## config.mk

```make
export PLATFORM = ihp-sg13g2
export DESIGN_NAME = uart_rx_ext
export DESIGN_NICKNAME = d
export VERILOG_FILES = /design/src/rtl/uart_pkg.sv /design/src/rtl/uart_rx_ext_fifo.sv /design/src/rtl/uart_rx_ext.sv
export SDC_FILE = /design/constraint.sdc
export NUM_CORES = 1
export LEC_CHECK = 0
export ABC_AREA = 0
export BUFFER_PORTS_ARGS = -buffer_cell sg13g2_buf_1
export CORE_MARGIN = 24
export CORE_UTILIZATION = 30
export DETAILED_ROUTE_END_ITERATION = 12
export PLACE_DENSITY = 0.48
export SYNTH_ARGS = -nofsm -noshare
export SYNTH_HDL_FRONTEND = slang
export SYNTH_SLANG_ARGS = --single-unit
```

## constraint.sdc

```tcl
create_clock -name clk -period 5.2 [get_ports clk]
set_input_delay 0.52 -clock clk [delete_from_list [all_inputs] [get_ports clk]]
set_output_delay 0.52 -clock clk [all_outputs]
set_load 0.01 [all_outputs]
```

## src/rtl/uart_pkg.sv

```systemverilog
// Shared types and constants for the extended UART receiver.
`timescale 1ns/1ps
package uart_pkg;

    // Receiver frame states, one per field of the serial frame.
    typedef enum logic [2:0] {
        ST_IDLE,
        ST_START,
        ST_DATA,
        ST_PAR,
        ST_STOP
    } rx_state_e;

    // Parity modes selected by the PARITY parameter.
    localparam int PARITY_NONE = 0;
    localparam int PARITY_ODD  = 1;
    localparam int PARITY_EVEN = 2;

    // A stored entry is the payload plus parity and framing error flags.
    function automatic int entry_width(input int data_bits);
        return data_bits + 2;
    endfunction

endpackage

```

## src/rtl/uart_rx_ext_fifo.sv

```systemverilog
// First-word fall-through FIFO holding received entries.
`timescale 1ns/1ps
module uart_sync_fifo #(
    parameter int WIDTH = 10,
    parameter int DEPTH = 16
) (
    input  logic                       clk,
    input  logic                       rst,
    input  logic                       push,
    input  logic [WIDTH-1:0]           wdata,
    input  logic                       pop,
    output logic [WIDTH-1:0]           rdata,
    output logic                       full,
    output logic                       empty,
    output logic [$clog2(DEPTH+1)-1:0] count,
    output logic                       overflow
);

    localparam int PW = $clog2(DEPTH);
    localparam int CW = $clog2(DEPTH + 1);

    logic [WIDTH-1:0] mem_q [DEPTH];
    logic [WIDTH-1:0] mem_d [DEPTH];
    logic [PW-1:0]    wr_ptr_q, wr_ptr_d;
    logic [PW-1:0]    rd_ptr_q, rd_ptr_d;
    logic [CW-1:0]    count_q, count_d;
    logic             full_q, full_d;
    logic             empty_q, empty_d;
    logic             do_push;
    logic             do_pop;

    // Decide push/pop acceptance and compute next storage, pointers and flags.
    always_comb begin
        do_pop   = pop && !empty_q;
        do_push  = push && (!full_q || do_pop);
        overflow = push && full_q && !do_pop;
        mem_d    = mem_q;
        wr_ptr_d = wr_ptr_q;
        rd_ptr_d = rd_ptr_q;
        count_d  = count_q;
        if (do_push) begin
            mem_d[wr_ptr_q] = wdata;
            wr_ptr_d        = wr_ptr_q + PW'(1);
        end
        if (do_pop) begin
            rd_ptr_d = rd_ptr_q + PW'(1);
        end
        case ({do_push, do_pop})
            2'b10:   count_d = count_q + CW'(1);
            2'b01:   count_d = count_q - CW'(1);
            default: count_d = count_q;
        endcase
        full_d  = (count_d == CW'(DEPTH));
        empty_d = (count_d == '0);
    end

    // Storage, pointers and registered status flags.
    always_ff @(posedge clk or posedge rst) begin
        if (rst) begin
            for (int i = 0; i < DEPTH; i++) begin
                mem_q[i] <= '0;
            end
            wr_ptr_q <= '0;
            rd_ptr_q <= '0;
            count_q  <= '0;
            full_q   <= 1'b0;
            empty_q  <= 1'b1;
        end else begin
            mem_q    <= mem_d;
            wr_ptr_q <= wr_ptr_d;
            rd_ptr_q <= rd_ptr_d;
            count_q  <= count_d;
            full_q   <= full_d;
            empty_q  <= empty_d;
        end
    end

    // Head entry shown straight from storage, blanked while nothing is held.
    always_comb begin
        rdata = empty_q ? '0 : mem_q[rd_ptr_q];
        full  = full_q;
        empty = empty_q;
        count = count_q;
    end

endmodule

```

## src/rtl/uart_rx_ext.sv

```systemverilog
// Parametrised UART receiver with tick generator, error-flagging FIFO and overrun flag.
`timescale 1ns/1ps
module uart_rx_ext
    import uart_pkg::*;
#(
    parameter int CLK_FREQ   = 100_000_000,
    parameter int BAUD       = 9600,
    parameter int OVERSAMPLE = 16,
    parameter int DATA_BITS  = 8,
    parameter int PARITY     = 0,
    parameter int STOP_BITS  = 1,
    parameter int FIFO_DEPTH = 16
) (
    input  logic                            clk,
    input  logic                            rst,
    input  logic                            rx,
    input  logic                            rd_en,
    input  logic                            ovr_clr,
    output logic [DATA_BITS-1:0]            d_out,
    output logic                            parity_err,
    output logic                            frame_err,
    output logic                            empty,
    output logic                            full,
    output logic [$clog2(FIFO_DEPTH+1)-1:0] count,
    output logic                            overrun
);

    localparam int DIV  = CLK_FREQ / (BAUD * OVERSAMPLE);
    localparam int TW   = (DIV > 1) ? $clog2(DIV) : 1;
    localparam int OW   = $clog2(OVERSAMPLE);
    localparam int BW   = 4;
    localparam int HALF = OVERSAMPLE / 2;
    localparam int EW   = entry_width(DATA_BITS);

    logic [1:0]           sync_q, sync_d;
    logic                 rx_s;
    logic [TW-1:0]        tick_cnt_q, tick_cnt_d;
    logic                 tick;
    rx_state_e            state_q, state_d;
    logic [OW-1:0]        os_cnt_q, os_cnt_d;
    logic [BW-1:0]        bit_cnt_q, bit_cnt_d;
    logic [DATA_BITS-1:0] shift_q, shift_d;
    logic                 pe_q, pe_d;
    logic                 fe_q, fe_d;
    logic                 push_q, push_d;
    logic                 ovr_q, ovr_d;
    logic                 os_end;
    logic                 sample;
    logic                 fifo_overflow;
    logic [EW-1:0]        fifo_rdata;

    // Two-stage synchroniser for the asynchronous line, idling high.
    always_comb begin
        sync_d = {sync_q[0], rx};
        rx_s   = sync_q[1];
    end

    // Free-running oversample tick divider.
    always_comb begin
        tick       = (tick_cnt_q == TW'(DIV - 1));
        tick_cnt_d = tick ? '0 : tick_cnt_q + TW'(1);
    end

    // Frame FSM: locate mid-bit sample points and assemble the entry.
    always_comb begin
        state_d   = state_q;
        os_cnt_d  = os_cnt_q;
        bit_cnt_d = bit_cnt_q;
        shift_d   = shift_q;
        pe_d      = pe_q;
        fe_d      = fe_q;
        push_d    = 1'b0;
        os_end    = (state_q == ST_START) ? (os_cnt_q == OW'(HALF - 1))
                                          : (os_cnt_q == OW'(OVERSAMPLE - 1));
        sample    = tick && os_end;
        if (state_q != ST_IDLE && tick) begin
            os_cnt_d = os_end ? '0 : os_cnt_q + OW'(1);
        end
        case (state_q)
            ST_IDLE: begin
                os_cnt_d = '0;
                if (!rx_s) begin
                    state_d = ST_START;
                end
            end
            ST_START: begin
                if (sample) begin
                    if (!rx_s) begin
                        state_d   = ST_DATA;
                        bit_cnt_d = '0;
                        pe_d      = 1'b0;
                        fe_d      = 1'b0;
                    end else begin
                        state_d = ST_IDLE;
                    end
                end
            end
            ST_DATA: begin
                if (sample) begin
                    shift_d = {rx_s, shift_q[DATA_BITS-1:1]};
                    if (bit_cnt_q == BW'(DATA_BITS - 1)) begin
                        bit_cnt_d = '0;
                        state_d   = (PARITY != PARITY_NONE) ? ST_PAR : ST_STOP;
                    end else begin
                        bit_cnt_d = bit_cnt_q + BW'(1);
                    end
                end
            end
            ST_PAR: begin
                if (sample) begin
                    pe_d    = (PARITY == PARITY_ODD) ? ~(^shift_q ^ rx_s) : (^shift_q ^ rx_s);
                    state_d = ST_STOP;
                end
            end
            ST_STOP: begin
                if (sample) begin
                    if (!rx_s) begin
                        fe_d = 1'b1;
                    end
                    if (bit_cnt_q == BW'(STOP_BITS - 1)) begin
                        bit_cnt_d = '0;
                        push_d    = 1'b1;
                        state_d   = ST_IDLE;
                    end else begin
                        bit_cnt_d = bit_cnt_q + BW'(1);
                    end
                end
            end
            default: state_d = ST_IDLE;
        endcase
    end

    // Sticky overrun: a dropped frame takes priority over a clear.
    always_comb begin
        if (fifo_overflow) begin
            ovr_d = 1'b1;
        end else if (ovr_clr) begin
            ovr_d = 1'b0;
        end else begin
            ovr_d = ovr_q;
        end
    end

    // All receiver state registers.
    always_ff @(posedge clk or posedge rst) begin
        if (rst) begin
            sync_q     <= 2'b11;
            tick_cnt_q <= '0;
            state_q    <= ST_IDLE;
            os_cnt_q   <= '0;
            bit_cnt_q  <= '0;
            shift_q    <= '0;
            pe_q       <= 1'b0;
            fe_q       <= 1'b0;
            push_q     <= 1'b0;
            ovr_q      <= 1'b0;
        end else begin
            sync_q     <= sync_d;
            tick_cnt_q <= tick_cnt_d;
            state_q    <= state_d;
            os_cnt_q   <= os_cnt_d;
            bit_cnt_q  <= bit_cnt_d;
            shift_q    <= shift_d;
            pe_q       <= pe_d;
            fe_q       <= fe_d;
            push_q     <= push_d;
            ovr_q      <= ovr_d;
        end
    end

    uart_sync_fifo #(
        .WIDTH (EW),
        .DEPTH (FIFO_DEPTH)
    ) u_fifo (
        .clk      (clk),
        .rst      (rst),
        .push     (push_q),
        .wdata    ({fe_q, pe_q, shift_q}),
        .pop      (rd_en),
        .rdata    (fifo_rdata),
        .full     (full),
        .empty    (empty),
        .count    (count),
        .overflow (fifo_overflow)
    );

    // Split the head entry into payload and error flags.
    always_comb begin
        d_out      = fifo_rdata[DATA_BITS-1:0];
        parity_err = (PARITY != PARITY_NONE) && fifo_rdata[DATA_BITS];
        frame_err  = fifo_rdata[DATA_BITS+1];
        overrun    = ovr_q;
    end

endmodule

```

# Word-level counts from Yosys, hierarchy flattened
# Cells that the tools add are included.
# word_totals
ff_bits,210
output_inout_bits,18
# op_classes
n_addsub,7
magnitude_cmp,3
eq_ne,20
mux,41
bitwise_logic,3
reduce_logical,26
# op_table
cell,count
$bwmux W160,1
$mux W10,5
$bmux W10 S4,1
$demux W10 S4,1
$mux W4,9
$mux W3,7
$ne A2 B2 Y1 const B,9
$add A4 B1 Y4 const B,4
$pmux W3 S5,1
$pmux W4 S3,1
$mux W1,11
$add A10 B1 Y10 const B,1
$eq A10 B10 Y1 const B,1
$ge A5 B5 Y1 const B,2
$not A4 Y5,2
$pmux W5 S2,1
$reduce_and A5 Y1,2
$eq A4 B3 Y1 const B,2
$reduce_bool A2 Y1,4
$reduce_xor A8 Y1,1
$logic_and A1 B1 Y1,7
$reduce_and A7 Y1,1
$eq A3 B2 Y1 const B,2
$reduce_bool A3 Y1,2
19 further kinds,22

# Depth between registers and ports, before layout
# Gate-level depths: netlist of run 1.
# depth
word_depth,7
depth_mapped,8
ltp_nobuf,5

# Hierarchy
# Synthesis of run 1 repeated with hierarchy kept, for this count alone.
# hier_totals
cells_unflattened,783
area_unflattened_um2,18325.0
# by_module_without_submodules
module,instances,cells_each,area_per_inst_um2,seq_area_each_um2
uart_sync_fifo,1,606,15104.5,8573.0
uart_rx_ext,1,177,3220.5,1714.6

# Worst setup path before layout of run 1
# Ideal clock, no wire load.
# synth_path
kind,register to output
startpoint,register u_fifo.rd_ptr_q[0]
endpoint,output d_out[0]
t_arrival_ps,1050
slack_ps,3630
path_stages_with_launch,7
path_buffers,3
cell_sequence,dfrbpq_1 > buf_1 > buf_2 > buf_2 > mux4_1 > a22oi_1 > o21ai_1
# synth_via
elab_chain_len,5
# synth_lines
item,line,source
from (decl),uart_rx_ext_fifo.sv:25,"logic [PW-1:0] rd_ptr_q, rd_ptr_d;"
from (signal assigned),uart_rx_ext_fifo.sv:71,rd_ptr_q <= rd_ptr_d;
$not A4 Y5 (implied by the code),uart_rx_ext_fifo.sv:80,rdata = empty_q ? '0 : mem_q[rd_ptr_q];
$bmux W10 S4,uart_rx_ext_fifo.sv:80,
$mux W10 (implied by the code) (2 in series),uart_rx_ext_fifo.sv:80,
$mux W10,uart_rx_ext_fifo.sv:80,
to (decl),uart_rx_ext.sv:19,"output logic [DATA_BITS-1:0] d_out,"
# Every way passes these cells. The select of a mux whose other input is x is not followed.

# Worst setup path after layout of run 1
# layout_path
startpoint,register u_fifo.rd_ptr_q[0]
endpoint,output d_out[1]
# The elaborated chain is that of the path after synthesis.

==> summary.txt, run 1 <==
TIMING
----------------------------------------------------------------------------------------
Final number of setup-violating endpoints .................................            0
Transition time of the tightest slew-check pin ............................     0.606 ns
Final hold violation count ................................................            0
Pins over their fanout limit ..............................................            1
Peak clock frequency supported by timing ..................................    0.372 GHz
Sum Neg Setup Slack .......................................................         0 ns
Final worst path period need ..............................................      2.69 ns
Final worst slack .........................................................      2.51 ns
RSZ-0062 raised after global routing ......................................           no
WHS .......................................................................     0.192 ns
Max-slew violations .......................................................            0
Portion of the clock cycle consumed by the worst path in the final layout .        0.517
Clock tree skew after final layout ........................................   0.00608 ns
Slew headroom .............................................................        0.758

POWER
----------------------------------------------------------------------------------------
Switching part of the total ...............................................        0.140
Power density over the cells ..............................................   186 mW/mm²
Proportion of power drawn by combinational gates ..........................        0.009
Largest vdd supply drop ...................................................      1.88 mV
Cell internal pwr .........................................................      2.92 mW
Net switching power .......................................................       477 µW
Leakage Power .............................................................      2370 nW
Relative contribution of sequential cells to total power ..................        0.589
Power share of the clock group ............................................        0.402
Overall Power .............................................................      3.40 mW

CELLS AND AREA
----------------------------------------------------------------------------------------
Post-synthesis to final-layout area growth ................................        9.89%
Final standard cell count with taps included and fillers excluded .........          797
Diode insertion count for antenna repair ..................................            0
Final design utilization ..................................................        0.336
Ratio of cells with drive above 1 in the final layout .....................       0.0753
Cell area after layout ....................................................   0.0182 mm²
NumNets Final .............................................................          803

GRT
----------------------------------------------------------------------------------------
GRT Util Overall ..........................................................       0.0498
Total gr overflow .........................................................            0
Initial antenna violation count ...........................................            0
Maximum number of pins on one net before global-route repair ..............           17
Wire length of the first global-routing pass ..............................      46.2 mm
Via count of the first global-routing pass ................................         6172

DIE
----------------------------------------------------------------------------------------
Total number of tap cells .................................................            0
Number of placed I/O pins .................................................           23
Die area ..................................................................   0.0802 mm²
Width of the chip .........................................................       283 µm
CORE AREA .................................................................   0.0542 mm²
Initial Util ..............................................................        0.306
Die Span Y ................................................................       283 µm
Standard-cell row count ...................................................           61

CLOCKING
----------------------------------------------------------------------------------------
Buffer type at the clock tree root ........................................        buf_8
Count of H-tree levels built during CTS ...................................            5
CTS tree ..................................................................         done
Post-CTS setup buffer count ...............................................            0
Clock Path Buffers ........................................................            3
Clock latency reported for the late side of the worst-skew pair ...........      0.37 ns
Post-CTS Hold Fix Bufs ....................................................            0
CTS sink cnt ..............................................................          193
Clock-pin transition on the worst setup and hold timing paths .............      0.03 ns
Number of buffers added by the clock tree synthesis step ..................           49
Post-cts sizing count .....................................................            0

PLACED DESIGN
----------------------------------------------------------------------------------------
Worst setup timing slack at the placement stage ...........................      2.87 ns
I/O Buffers ...............................................................           21
Final weighted congestion of routability-driven global placement ..........        0.466
Area of placed instances ..................................................   0.0167 mm²
Detail Placement HPWL .....................................................      22.4 mm
Placed Cells incl. Taps ...................................................          747

SYNTHESIS
----------------------------------------------------------------------------------------
Post-synthesis instance area ..............................................   0.0166 mm²
Number of flip-flops and latches in the synthesized netlist ...............          193
Syn. warnings .............................................................            1
Net count after synthesis .................................................          719
Number of standard cells after synthesis ..................................          714
Register area share after synthesis .......................................        0.570
Predominant post-synthesis flop cell ......................................     dfrbpq_1
Post-synth cell types .....................................................           34
Mean area per synthesized cell ............................................     23.2 µm²

ROUTING
----------------------------------------------------------------------------------------
DR pass1 iterations .......................................................            4
# DRC .....................................................................            0
Routed Wire Length ........................................................      29.8 mm
Iter 0 DRT Violations .....................................................          223
Via total after detailed routing ..........................................         5644
Via density per instance ..................................................         7.08
Average wire per cell in the routed design ................................      37.4 µm
Number of routed nets with antenna violations .............................            0

WORST SETUP PATH
----------------------------------------------------------------------------------------
Data arrival time at the worst-slack endpoint .............................      2.17 ns
Required time of the worst setup path .....................................      4.68 ns
R2r setup slk .............................................................      3.43 ns
Category of the critical setup timing path ................................      reg2out
Type of element launching the critical path ...............................    flip-flop
Crit. End Element .........................................................  output port
Worst Path Max Fanout .....................................................            8

WORST HOLD PATH
----------------------------------------------------------------------------------------
Min-delay worst type ......................................................      reg2reg

RUN STATUS
----------------------------------------------------------------------------------------
Run status ................................................................ complete, but fails checks
Violated checks ........................................................... fanout limit

RUN
----------------------------------------------------------------------------------------
Max_cap viols .............................................................            0

==> synthesized netlist by cell type, types with 10 or more instances <==
master,number,share of area
o21ai_1,22,0.012
inv_1,13,0.0043
xnor2_1,16,0.014
dfrbpq_1,193,0.57
nor3_1,24,0.013
nand2b_1,10,0.0055
buf_1,40,0.017
and2_1,11,0.0060
nor2b_1,11,0.0060
a21oi_1,23,0.013
buf_2,23,0.013
mux2_1,167,0.18
mux4_1,27,0.062
nor2_1,33,0.014
a22oi_1,11,0.0072
nand2_1,27,0.012
==> power groups by stage <==
stage	clock network, mW	logic [mW]	registers (mW)
after CTS	1.38	0.0315	2.00
after detailed placement	0	0.0316	2.02
after floorplan	0	0.0195	2.04
final	1.37	0.0308	2.00
after global placement	0	0.0304	2.02
after global routing	1.45	0.0348	2.00
==> final timing paths <==
kind                                    start                  to  cells past startpoint
setup / recovery           u_fifo.rd_ptr_q[0]            d_out[1]                      8
min in group asynchronous                 rst   u_fifo.mem_q[136]                      2
max in group asynchronous                 rst  u_fifo.rd_ptr_q[0]                      7
setup reg to reg                 u_fifo.empty    u_fifo.mem_q[84]                      6
hold / removal                      sync_q[0]           sync_q[1]                      0
hold reg to reg                     sync_q[0]           sync_q[1]                      0
==> per-layer routing <==
metal   part of all wire  routed length, µm  global-route usage  vias up
Metal5                 0                  0                   0        -
Metal2              0.52              15600               0.118     2711
Metal1                 -                  -                   -     2875
Metal4             0.012                358                   0        0
Metal3              0.47              13900              0.0843       58
==> sequential cells by signal, indices dropped and copies added (netlist names), 2 cells and up <==
name             flops
u_fifo.rd_ptr_q      4
u_fifo.count         5
state_q              3
tick_cnt_q          10
u_fifo.mem_q       144
sync_q               2
bit_cnt_q            4
os_cnt_q             4
shift_q              8
u_fifo.wr_ptr_q      4
==> layout by cell type (no fill, tap or decap), types with 14 or more instances in the layout <==
master,instances
buf_8,33
dfrbpq_1,193
nor2_1,33
nand2_1,27
buf_1,103
xnor2_1,16
a21oi_1,23
buf_16,16
nor3_1,24
mux2_1,167
o21ai_1,22
mux4_1,27
inv_1,14
==> area by class of cell <==
| class | instances | area, µm² |
|---|---|---|
| tie cells | 1 | 7.26 |
| clock inverters | 1 | 5.44 |
| flip-flops and latches | 193 | 9450 |
| fillers | 3347 | 36000 |
| clock buffers | 49 | 1500 |
| multi-input cells | 436 | 6440 |
| repair buffers | 104 | 757 |
| inverters | 13 | 70.8 |
==> logic make-up (layout without fill, tap and decap cells) <==
kind of cell | after synthesis | in the layout | share of synthesized area
mux | 194 | 194 | 0.245
flops | 193 | 193 | 0.570
simple gates | 160 | 160 | 0.0893
buf+inv | 84 | 167 | 0.0419
compound gates | 59 | 59 | 0.0341
xor+xnor | 23 | 23 | 0.0201
other cells | 1 | 1 | 0.000437
==> critical path, cell delays in order, from the launching register on <==
cell and delay, ns:
dfrbpq_1 0.20, buf_1 0.22, buf_1 0.29, buf_1 0.31, buf_1 0.26, mux4_1 0.21
a22oi_1 0.11, o21ai_1 0.08, buf_1 0.12
Note: power is estimated with default switching activity, not from simulation.
==> run 2: changes to the inputs <==
- clock period: 5.2 -> 2.81 ns (I/O delays scaled with it)
==> summary.txt, run 2 (synthesis gave the netlist of run 1 again) <==
RUN STATUS
----------------------------------------------------------------------------------------
Run status ................................................................ complete, but fails checks
Violated checks ........................................................... fanout limit

TIMING
----------------------------------------------------------------------------------------
Portion of the clock cycle consumed by the worst path in the final layout .        0.772
Sum Neg Setup Slack .......................................................         0 ns   unchanged
Pins over their fanout limit ..............................................            1   unchanged
Slew headroom .............................................................        0.753   -0.00558
Final worst slack .........................................................     0.641 ns   -1.87 ns
Max-slew violations .......................................................            0   unchanged
Final worst path period need ..............................................      2.17 ns
Clock tree skew after final layout ........................................   0.00957 ns   +0.00349 ns
WHS .......................................................................    0.0534 ns   -0.138 ns
Peak clock frequency supported by timing ..................................    0.461 GHz
Final number of setup-violating endpoints .................................            0   unchanged
Transition time of the tightest slew-check pin ............................     0.620 ns   +0.0140 ns
Final hold violation count ................................................            0   unchanged
RSZ-0062 raised after global routing ......................................           no

GRT
----------------------------------------------------------------------------------------
Maximum number of pins on one net before global-route repair ..............           17   unchanged
Via count of the first global-routing pass ................................         6351   +2.9%
GRT Util Overall ..........................................................       0.0508   +0.000966
Wire length of the first global-routing pass ..............................      47.2 mm   +2.1%
Metal3 track utilization from global routing ..............................       0.0853   +0.00101
Routing usage on Metal2 ...................................................        0.121   +0.00308
Metal4 Resource Use GR ....................................................            0   unchanged
Initial antenna violation count ...........................................            0   unchanged
Total gr overflow .........................................................            0   unchanged
Most used routing layer ...................................................       Metal2

CLOCKING
----------------------------------------------------------------------------------------
Number of buffers added by the clock tree synthesis step ..................           49   unchanged
CTS sink cnt ..............................................................          193   unchanged
CTS tree ..................................................................         done
Buffer type at the clock tree root ........................................        buf_8
Clock-pin transition on the worst setup and hold timing paths .............      0.03 ns   about the same
Clock latency reported for the late side of the worst-skew pair ...........      0.37 ns   about the same
Post-cts sizing count .....................................................            0   unchanged
Post-CTS setup buffer count ...............................................            0   unchanged
Clock Path Buffers ........................................................            3   unchanged
Count of H-tree levels built during CTS ...................................            5   unchanged

WORST SETUP PATH
----------------------------------------------------------------------------------------
Data arrival time at the worst-slack endpoint .............................      1.89 ns   -0.28 ns
Capture point of the worst reg-to-reg path ................................ u_fifo.mem_q[86]
Worst Path Max Fanout .....................................................            8   unchanged
Required time of the worst setup path .....................................      2.53 ns   -2.15 ns
R2r setup slk .............................................................      0.99 ns   -2.44 ns
Critical path launch point ................................................ u_fifo.rd_ptr_q[0]
Crit. End Element .........................................................  output port
Category of the critical setup timing path ................................      reg2out
R2R Path Start ............................................................ u_fifo.empty
Register-to-Register Path Depth ...........................................            6   unchanged
Type of element launching the critical path ...............................    flip-flop

ROUTING
----------------------------------------------------------------------------------------
Routed Wire Length ........................................................      30.4 mm   +2.0%
Via total after detailed routing ..........................................         5710   +1.2%
Average wire per cell in the routed design ................................      37.8 µm   +1.1%
Number of routed nets with antenna violations .............................            0   unchanged
DR pass1 iterations .......................................................            4   unchanged
Via density per instance ..................................................         7.10   +0.29%
Iter 0 DRT Violations .....................................................          232   +4.0%
# DRC .....................................................................            0   unchanged

PLACED DESIGN
----------------------------------------------------------------------------------------
Detail Placement HPWL .....................................................      22.5 mm   +0.65%
Final weighted congestion of routability-driven global placement ..........        0.466   -0.15%
Area of placed instances ..................................................   0.0168 mm²   +0.27%
I/O Buffers ...............................................................           21   unchanged
Worst setup timing slack at the placement stage ...........................     0.911 ns   -1.96 ns

POWER
----------------------------------------------------------------------------------------
Net switching power .......................................................       897 µW   +88%
Overall Power .............................................................      6.31 mW   +85%
Largest vdd supply drop ...................................................      9.79 mV   +420%
Leakage Power .............................................................      2360 nW   -0.37%
Power share of the clock group ............................................        0.403   about the same
Cell internal pwr .........................................................      5.41 mW   +85%
Switching part of the total ...............................................        0.142   +0.00180
Proportion of power drawn by combinational gates ..........................        0.009   about the same
Relative contribution of sequential cells to total power ..................        0.588   about the same
Power density over the cells ..............................................   345 mW/mm²   +85%

WORST HOLD PATH
----------------------------------------------------------------------------------------
Source of the worst hold timing path ......................................      ovr_clr
Hold Path End .............................................................      overrun
Min-delay worst type ......................................................       in2reg
Hold Path Cell Cnt ........................................................            2   +2

DIE
----------------------------------------------------------------------------------------
Width of the chip .........................................................       283 µm   unchanged
Total number of tap cells .................................................            0   unchanged
Number of placed I/O pins .................................................           23   unchanged
Die Span Y ................................................................       283 µm   unchanged
Die area ..................................................................   0.0802 mm²   unchanged
CORE AREA .................................................................   0.0542 mm²   unchanged
Standard-cell row count ...................................................           61   unchanged
Initial Util ..............................................................        0.306   unchanged

CELLS AND AREA
----------------------------------------------------------------------------------------
Diode insertion count for antenna repair ..................................            0   unchanged
Ratio of cells with drive above 1 in the final layout .....................       0.0759   +0.000588
Filler Cell Count .........................................................         3373   +0.78%
Post-synthesis to final-layout area growth ................................        10.3%
Max reg flops .............................................................          144   unchanged
Largest register by flop count ............................................ u_fifo.mem_q
Most common cell after layout, fill and taps aside ........................     dfrbpq_1
NumNets Final .............................................................          810   +0.87%
Most frequent cells in the layout ......................................... 193 x dfrbpq_1, 167 x mux2_1, 109 x buf_1
Largest registers ranked by flip-flop count ............................... u_fifo.mem_q: 144 flops, tick_cnt_q: 10 flops, shift_q: 8 flops
Cell area after layout ....................................................   0.0183 mm²   +0.34%

RUN
----------------------------------------------------------------------------------------
Max_cap viols .............................................................            0   unchanged

run 2: cell types whose count changed in the layout (fill, tap and decap cells not counted), sizes merged:
| cell | change |
|---|---|
| buf | +6 |
| dlygate4sd3 | +1 |
run 2: cell type report:
cell class / count / area (µm²) / area share
sequential: 193 / 9450 / 0.517
multi-input combinational: 436 / 6440 / 0.352
clock buffer: 49 / 1500 / 0.0822
inverter: 13 / 72.6 / 0.00397
tie: 1 / 7.26 / 0.000397
timing repair buffer: 111 / 816 / 0.0446
clock inverter: 1 / 5.44 / 0.000297
run 2: metrics by stage:
stage               utilization  std cells
finish                    0.337        804
global route              0.337        804
CTS                       0.337        804
detailed placement        0.309        753
global placement          0.309        753
floorplan                     -        714
run 2: worst max-delay path by stage:
stage / endpoint / depth (start not counted)
floorplan: bit_cnt_q[0] / 1
global placement: u_fifo.mem_q[84] / 7
detailed placement: u_fifo.mem_q[84] / 7
CTS: d_out[3] / 6
global route: d_out[3] / 6
finish: d_out[3] / 6
run 2: worst max-delay path, stage by stage, from the launching register on:
cell,delay (ns)
dfrbpq_1,0.29
buf_1,0.20
buf_1,0.40
mux4_1,0.35
a22oi_1,0.10
o21ai_1,0.07
buf_1,0.10
run 2: repair_timing:
| action | in CTS | in global routing |
|---|---|---|
| hold endpoints to repair | 1 | 0 |
| endpoints found under the setup margin | 0 | 0 |
| hold buffers | 1 | 0 |
run 2: power groups by stage:
| stage | Sequential (mW) | Combinational [mW] | Clock (mW) |
|---|---|---|---|
| after floorplan | 3.75 | 0.0360 | 0 |
| after global placement | 3.74 | 0.0577 | 0 |
| after detailed placement | 3.74 | 0.0592 | 0 |
| after CTS | 3.71 | 0.0606 | 2.57 |
| after global routing | 3.70 | 0.0672 | 2.70 |
| final | 3.71 | 0.0596 | 2.54 |
run 2: per-layer routing:
layer,vias to the layer above,wire length (µm)
Metal3,52,14200
Metal1,2886,-
Metal2,2772,16000
Metal4,0,237
Metal5,-,0
